==> config.mk <==
export PLATFORM = asap7
export DESIGN_NAME = uart_fifo_ctrl
export DESIGN_NICKNAME = d
export VERILOG_FILES = /design/src/rtl/uart_fifo_ctrl.sv
export SDC_FILE = /design/constraint.sdc
export NUM_CORES = 1
export LEC_CHECK = 0
export BUFFER_PORTS_ARGS = -buffer_cell BUFx2_ASAP7_75t_R
export CELL_PAD_IN_SITES_DETAIL_PLACEMENT = 1
export CELL_PAD_IN_SITES_GLOBAL_PLACEMENT = 2
export CORE_UTILIZATION = 26
export CORNER = BC
export DETAILED_ROUTE_END_ITERATION = 10
export HOLD_SLACK_MARGIN = 3.0
export PLACE_DENSITY_LB_ADDON = 0.1
export SLEW_MARGIN = 5
export SYNTH_ARGS = -nofsm -noshare
export SYNTH_HDL_FRONTEND = slang
export SYNTH_SLANG_ARGS = --single-unit
==> constraint.sdc <==
# times in ps, capacitances in fF
create_clock -name i_clk -period 571 [get_ports i_clk]
set_input_delay 114.2 -clock i_clk [delete_from_list [all_inputs] [get_ports i_clk]]
set_output_delay 114.2 -clock i_clk [all_outputs]
set_load 2 [all_outputs]
==> src/rtl/uart_fifo_ctrl.sv <==
// uart_fifo_ctrl: FIFO controller for an external dual-port RAM with a
// registered port-B read (1-cycle read latency).
// Optional sticky overflow/underflow flags are built when UART_FIFO_ERR_FLAG_EN
// is defined; otherwise o_ovf/o_udf are tied to 0.
module uart_fifo_ctrl #(
   parameter int unsigned DATA_WIDTH = 8,
   parameter int unsigned ADDR_WIDTH = 3,
   parameter int unsigned AFULL_LVL  = 6
) (
   input  logic                  i_clk,
   input  logic                  i_rst,
   input  logic                  i_clr,
   input  logic                  i_push,
   input  logic [DATA_WIDTH-1:0] i_wr_data,
   input  logic                  i_pop,
   output logic [DATA_WIDTH-1:0] o_rd_data,
   output logic                  o_rd_valid,
   output logic                  o_full,
   output logic                  o_empty,
   output logic                  o_afull,
   output logic [ADDR_WIDTH:0]   o_count,
   output logic                  o_ovf,
   output logic                  o_udf,
   output logic [ADDR_WIDTH-1:0] o_ram_addr_a,
   output logic [DATA_WIDTH-1:0] o_ram_data_a,
   output logic                  o_ram_wr_a,
   output logic [ADDR_WIDTH-1:0] o_ram_addr_b,
   output logic                  o_ram_wr_b,
   input  logic [DATA_WIDTH-1:0] i_ram_data_b
);

   localparam logic [ADDR_WIDTH:0] AfullLvl = AFULL_LVL[ADDR_WIDTH:0];
   localparam logic [ADDR_WIDTH:0] PtrZero  = '0;

   logic [ADDR_WIDTH:0] wr_ptr_q, wr_ptr_d;
   logic [ADDR_WIDTH:0] rd_ptr_q, rd_ptr_d;
   logic                rd_valid_q, rd_valid_d;
   logic                push_acc, pop_acc;

   // Status flags, derived from registered pointers only
   always_comb begin
      o_empty = (wr_ptr_q == rd_ptr_q);
      o_full  = (wr_ptr_q[ADDR_WIDTH-1:0] == rd_ptr_q[ADDR_WIDTH-1:0]) &&
                (wr_ptr_q[ADDR_WIDTH] != rd_ptr_q[ADDR_WIDTH]);
      o_count = wr_ptr_q - rd_ptr_q;
      o_afull = (o_count >= AfullLvl);
   end

   // Accept decisions; clear and reset suppress both sides, so no RAM write either
   always_comb begin
      pop_acc  = i_pop && !o_empty && !i_clr && !i_rst;
      push_acc = i_push && (!o_full || pop_acc) && !i_clr && !i_rst;
   end

   // RAM port drive: write on accepted push, read address always follows rd_ptr
   always_comb begin
      o_ram_wr_a   = push_acc;
      o_ram_addr_a = wr_ptr_q[ADDR_WIDTH-1:0];
      o_ram_data_a = i_wr_data;
      o_ram_addr_b = rd_ptr_q[ADDR_WIDTH-1:0];
      o_ram_wr_b   = 1'b0;
      o_rd_data    = i_ram_data_b;
      o_rd_valid   = rd_valid_q;
   end

   // Pointer and read-valid next state; pointers wrap by natural overflow
   always_comb begin
      wr_ptr_d   = wr_ptr_q + {{ADDR_WIDTH{1'b0}}, push_acc};
      rd_ptr_d   = rd_ptr_q + {{ADDR_WIDTH{1'b0}}, pop_acc};
      rd_valid_d = pop_acc;
      if (i_clr) begin
         wr_ptr_d   = PtrZero;
         rd_ptr_d   = PtrZero;
         rd_valid_d = 1'b0;
      end
   end

   // Pointer and read-valid state with synchronous reset
   always_ff @(posedge i_clk) begin
      if (i_rst) begin
         wr_ptr_q   <= PtrZero;
         rd_ptr_q   <= PtrZero;
         rd_valid_q <= 1'b0;
      end else begin
         wr_ptr_q   <= wr_ptr_d;
         rd_ptr_q   <= rd_ptr_d;
         rd_valid_q <= rd_valid_d;
      end
   end

`ifdef UART_FIFO_ERR_FLAG_EN
   logic ovf_q, ovf_d;
   logic udf_q, udf_d;

   // Sticky error flags; cleared only by reset or flush
   always_comb begin
      ovf_d = ovf_q | (i_push & ~push_acc);
      udf_d = udf_q | (i_pop & o_empty);
      if (i_clr) begin
         ovf_d = 1'b0;
         udf_d = 1'b0;
      end
   end

   // Error flag state
   always_ff @(posedge i_clk) begin
      if (i_rst) begin
         ovf_q <= 1'b0;
         udf_q <= 1'b0;
      end else begin
         ovf_q <= ovf_d;
         udf_q <= udf_d;
      end
   end

   assign o_ovf = ovf_q;
   assign o_udf = udf_q;
`else
   assign o_ovf = 1'b0;
   assign o_udf = 1'b0;
`endif

endmodule

Word level (Yosys, flattened, before mapping). Cells that the tools add are included.

Word-level logic and storage cells: 23. Flip-flop bits (word level): 9. Memories: 0. Memory bits (read-only): 0. Input bits: 21. Latch bits: 0. Memory bits (writable): 0.

Add/sub/neg operators: 3. Bitwise operators: 0. Div/mod/pow operators: 0. Multiplexer cells: 0. $mul: 0. Eq/ne operators: 3. Shift operators: 0. Reductions and logical operators: 13. Magnitude comparators: 1.

Operator list (number): $add A4 B1 Y4 (2); $logic_and A1 B1 Y1 (7); $eq A4 B4 Y1 (1); $ge A4 B3 Y1 const B (1); $logic_not A1 Y1 (4); $sub A4 B4 Y4 (1); $eq A3 B3 Y1 (1); $reduce_or A2 Y1 (1); $logic_or A1 B1 Y1 (1); $ne A1 B1 Y1 (1).

Longest topological paths before layout.
Depth in word-level cells: 10. Depth in mapped cells: 6. Gate-level depth less buffers: 6.

Least setup slack after synthesis. No wires, ideal clock.

Path kind: input to output. From: in i_clr. To: out o_ram_wr_a. Slack: 262.5 ps. Data arrival time: 194.3 ps. Stages on the path: 4. Cells stage by stage: NOR2x1 -> BUFx2 -> OA211x2 -> BUFx6f.

Longest elaborated chain between the ends: 7.

Ends and longest elaborated chain: start: declaration (RTL line 12) `input logic i_clr,`; $logic_not A1 Y1 * (RTL line 51, 52); $logic_and A1 B1 Y1 (2 in series) (RTL line 51) `pop_acc = i_pop && !o_empty && !i_clr && !i_rst;`; $logic_or A1 B1 Y1 (RTL line 52) `push_acc = i_push && (!o_full || pop_acc) && !i_clr && !i_rst;`; $logic_and A1 B1 Y1 (RTL line 52); $logic_and A1 B1 Y1 * (2 in series) (RTL line 52); end: declaration (RTL line 26) `output logic o_ram_wr_a,`.

Every way passes the cells marked *; elsewhere a longest branch is shown, timed or not.

Final worst setup path. Same ends and word-level chain as after synthesis.

==> results.txt <==
- The number of hold violations in the final report came to 0.
- After global routing the overflow that remains totals 0.
- Total negative setup slack: 0 ps
- Library cells used by synthesis: 29
- Maximum clock path buffer count: 2
* Library cell with the largest summed area after synthesis: DFFHQNx1_ASAP7_75t_R
- Together, buffers and inverters on the worst path number 2.
- Each instance of the synthesized netlist takes up on average 0.114 sq um.
* Setup repair after global routing missed its margin: false
* WL per Instance: between 1.5 and 2 microns
- Global Route Usage Sum: 0.0415
- Final setup violating endpoints: 0
* Reported leakage power: 0.00792 uW
- Final routed wirelength across all metal layers: 239 microns
* Max frequency: 2.97 GHz
* Maximum number of pins on one net before global-route repair: 14
- For the worst setup path, the data required time is 457 ps.
- CTS Buf Count: 3
- In this run, post-CTS hold repair placed 0 buffers.
- On the critical path the largest part of the delay comes from compound AO/OA/AOI/OAI gates.
* Category of the worst setup path launch point: input pin
- In this run the worst hold path is classified as flop to flop.
* Post-detailed-route via-to-cell ratio: 5.48
- Die ar.: 76.4 sq um
* Die Y-Extent: 8.74 microns
- Die Width: 8.74 microns
- Wire length of the first global-routing pass: 382 microns
- Slew margin rel.: 0.784
- For this configuration, the core starts out at a cell density of 0.272.
- Total via count in the routed design: 816
- Leaving out fill and tap cells, the most frequent cell in the layout is BUFx2_ASAP7_75t_R.
- Of the cells placed in the final design, the portion with a size suffix greater than 1 is 0.465.
- Number of diodes: 0
* Routed wire length on M3: roughly 110 microns
- Power consumption: 48.2 uW
* Seq/Total Area, Yosys: 0.222
- Clock-pin slew on the worst setup and hold paths: 14 ps
- Initial DRC count: 25
* DRC violations left: 0
* Number of primary I/O pins: 55
* Clock sink count: 9
- Before antenna repair, the detailed router went through 2 iterations.
* Placer congestion estimate: 0.479
* Post-synthesis instance area: roughly 12 sq um
- The worst setup path is captured at a primary output.
- Port bufs: 19
- Data arrival at the endpoint of the critical path: 223 ps
* Clock insertion delay at the later pin of the skew report: 30 ps
- The number of global-route vias before repair was 774.
* TritonCTS clock tree: built
- For this design the ratio of total power to cell area is around 3800 mW/mm^2.
- The critical path in this run is classified as input pin to primary output.
* Largest voltage drop on the vdd net: roughly 0.57 mV
- The floorplan has 24 rows.
- The final number of max-transition violations was 0.
- Yosys Warn Count: 1
- The core region is between 40 and 50 sq um.
- The slowest stage of the critical path belongs to the cell OA211x2_ASAP7_75t_R.
- Synthesis inferred 9 register bits.
* CTS Root Cell: BUFx2_ASAP7_75t_R
- After clock tree synthesis, the setup repair step added 0 buffers.
* Routed length on M2: between 90 and 100 microns
- The tool flagged a number of max-cap violations equal to 0.
- In the detailed route, the total length drawn on M4 is ~15 microns.
- For this run, the slowest stage of the critical path takes 45 ps.
* Main area contributors after synthesis: DFFHQNx1_ASAP7_75t_R, BUFx2_ASAP7_75t_R, XOR2x2_ASAP7_75t_R, AOI211x1_ASAP7_75t_R, AND4x1_ASAP7_75t_R
- In this run the remaining antenna-violating nets after routing total 0.
* Commonest cells after routing, fill and taps aside: BUFx2_ASAP7_75t_R, INVx1_ASAP7_75t_R, DFFHQNx1_ASAP7_75t_R
- Maximum fanout along the worst path: 13
- Synthesized netlist cell count: 104
* Post-layout min period: 337 ps
* DPL Wire Length: between 150 and 200 microns
- The flow ran to the end, and the final reports show no timing, DRC or antenna violations.
- Dividing the final minimum period by the clock period gives 0.590.
- Compared with the post-synthesis result, the final layout area differs by 8.27%.
- Cells along the critical path: BUFx2 > NOR2x1 > OA211x2 > BUFx2
- Final clock skew: 1.80 ps
- In this run the number of H-tree levels came out at 1.
* Proportion of netlist area held by the largest area contributor: 0.222
- After clock tree synthesis, the repair step resized 0 gates.
- Most repeated library cell on the critical path: BUFx2_ASAP7_75t_R
* Nets: 125
- At the pin with the least slew margin, the transition time is 69.0 ps.
[path summary, 6_finish.rpt]
path,cells after the start,endpoint,slack (ps),startpoint
worst max-delay path,4,o_ram_wr_a,234,i_clr
worst min-delay path,2,rd_ptr_q[1],57,rd_ptr_q[1]
worst max register to register,5,wr_ptr_q[2],386,wr_ptr_q[0]
worst min register to register,2,rd_ptr_q[1],57,rd_ptr_q[1]
[sequential cells by signal (all words and copies together), names as in the netlist]
register,cells
wr_ptr_q,4
o_rd_valid,1
rd_ptr_q,4
[cells in the mapped netlist]
cell type / n
XNOR2x2_ASAP7_75t_R: 2
DFFHQNx1_ASAP7_75t_R: 9
OA211x2_ASAP7_75t_R: 2
OR2x2_ASAP7_75t_R: 2
AO31x2_ASAP7_75t_R: 1
NOR2x1_ASAP7_75t_R: 5
AO21x1_ASAP7_75t_R: 5
INVx3_ASAP7_75t_R: 1
FAx1_ASAP7_75t_R: 2
BUFx2_ASAP7_75t_R: 26
OA21x2_ASAP7_75t_R: 2
OR3x2_ASAP7_75t_R: 2
OR4x2_ASAP7_75t_R: 2
AND3x1_ASAP7_75t_R: 2
XOR2x2_ASAP7_75t_R: 4
AO211x2_ASAP7_75t_R: 1
AND4x1_ASAP7_75t_R: 5
NAND2x1_ASAP7_75t_R: 4
INVx1_ASAP7_75t_R: 11
BUFx6f_ASAP7_75t_R: 2
OR5x1_ASAP7_75t_R: 1
AOI211x1_ASAP7_75t_R: 3
OAI21x1_ASAP7_75t_R: 1
OR3x1_ASAP7_75t_R: 2
INVx4_ASAP7_75t_R: 1
AND2x2_ASAP7_75t_R: 3
TIELOx1_ASAP7_75t_R: 1
OA31x2_ASAP7_75t_R: 1
OR4x1_ASAP7_75t_R: 1
[cells by family (layout without fill, tap and decap cells)]
kind of cell / Yosys count / count (layout) / synth area share
adder cells (fa/ha/maj): 2 / 2 / 0.0346
flip-flops: 9 / 9 / 0.222
AO/OA/AOI/OAI: 16 / 16 / 0.186
XOR/XNOR: 6 / 6 / 0.0815
other: 1 / 3 / 0.00370
AND/OR/NAND/NOR: 29 / 29 / 0.232
buffers and inverters: 41 / 36 / 0.240
[metal layers]
metal / up-vias / global-route usage / share of wire
M7: - / 0 / 0
M6: 0 / 0 / 0
M5: 0 / 0.0286 / 0.071
M4: 42 / 0.0150 / 0.063
M3: 44 / 0.0746 / 0.45
M2: 425 / 0.0866 / 0.41
M1: 305 / - / -
[tightest hold or removal path: cells and delay by family, from the launching register on]
| family | cells | cell delay, ps |
|---|---|---|
| compound gates | 2 | 25 |
| flops | 1 | 43 |
[where the power goes]
part / switching, uW / internal [uW]
combinational: 3.64 / 1.85
sequential: 0.242 / 23.9
clock: 9.24 / 9.28
[per-stage QoR]
stage               hold WS [ps]  cell area, sq um  setup WS, ps   util  std cells
global route                61.1              12.8           229  0.295        149
finish                      57.3              12.8           234  0.295        149
global placement            57.7              12.5           235  0.288        145
detailed placement          58.1              12.5           234  0.288        145
CTS                         58.5              12.8           234  0.295        149
floorplan                   53.4              11.9           262      -        106
[cell type report]
type / count / area (sq um)
fill: 249 / 30.6
sequential: 9 / 2.62
timing repair buffer: 19 / 1.39
tap: 48 / 1.40
inverter: 13 / 0.642
tie: 3 / 0.131
multi-input combinational: 53 / 6.31
clock buffer: 4 / 0.292
No activity file was read; power rests on OpenSTA's default activity.
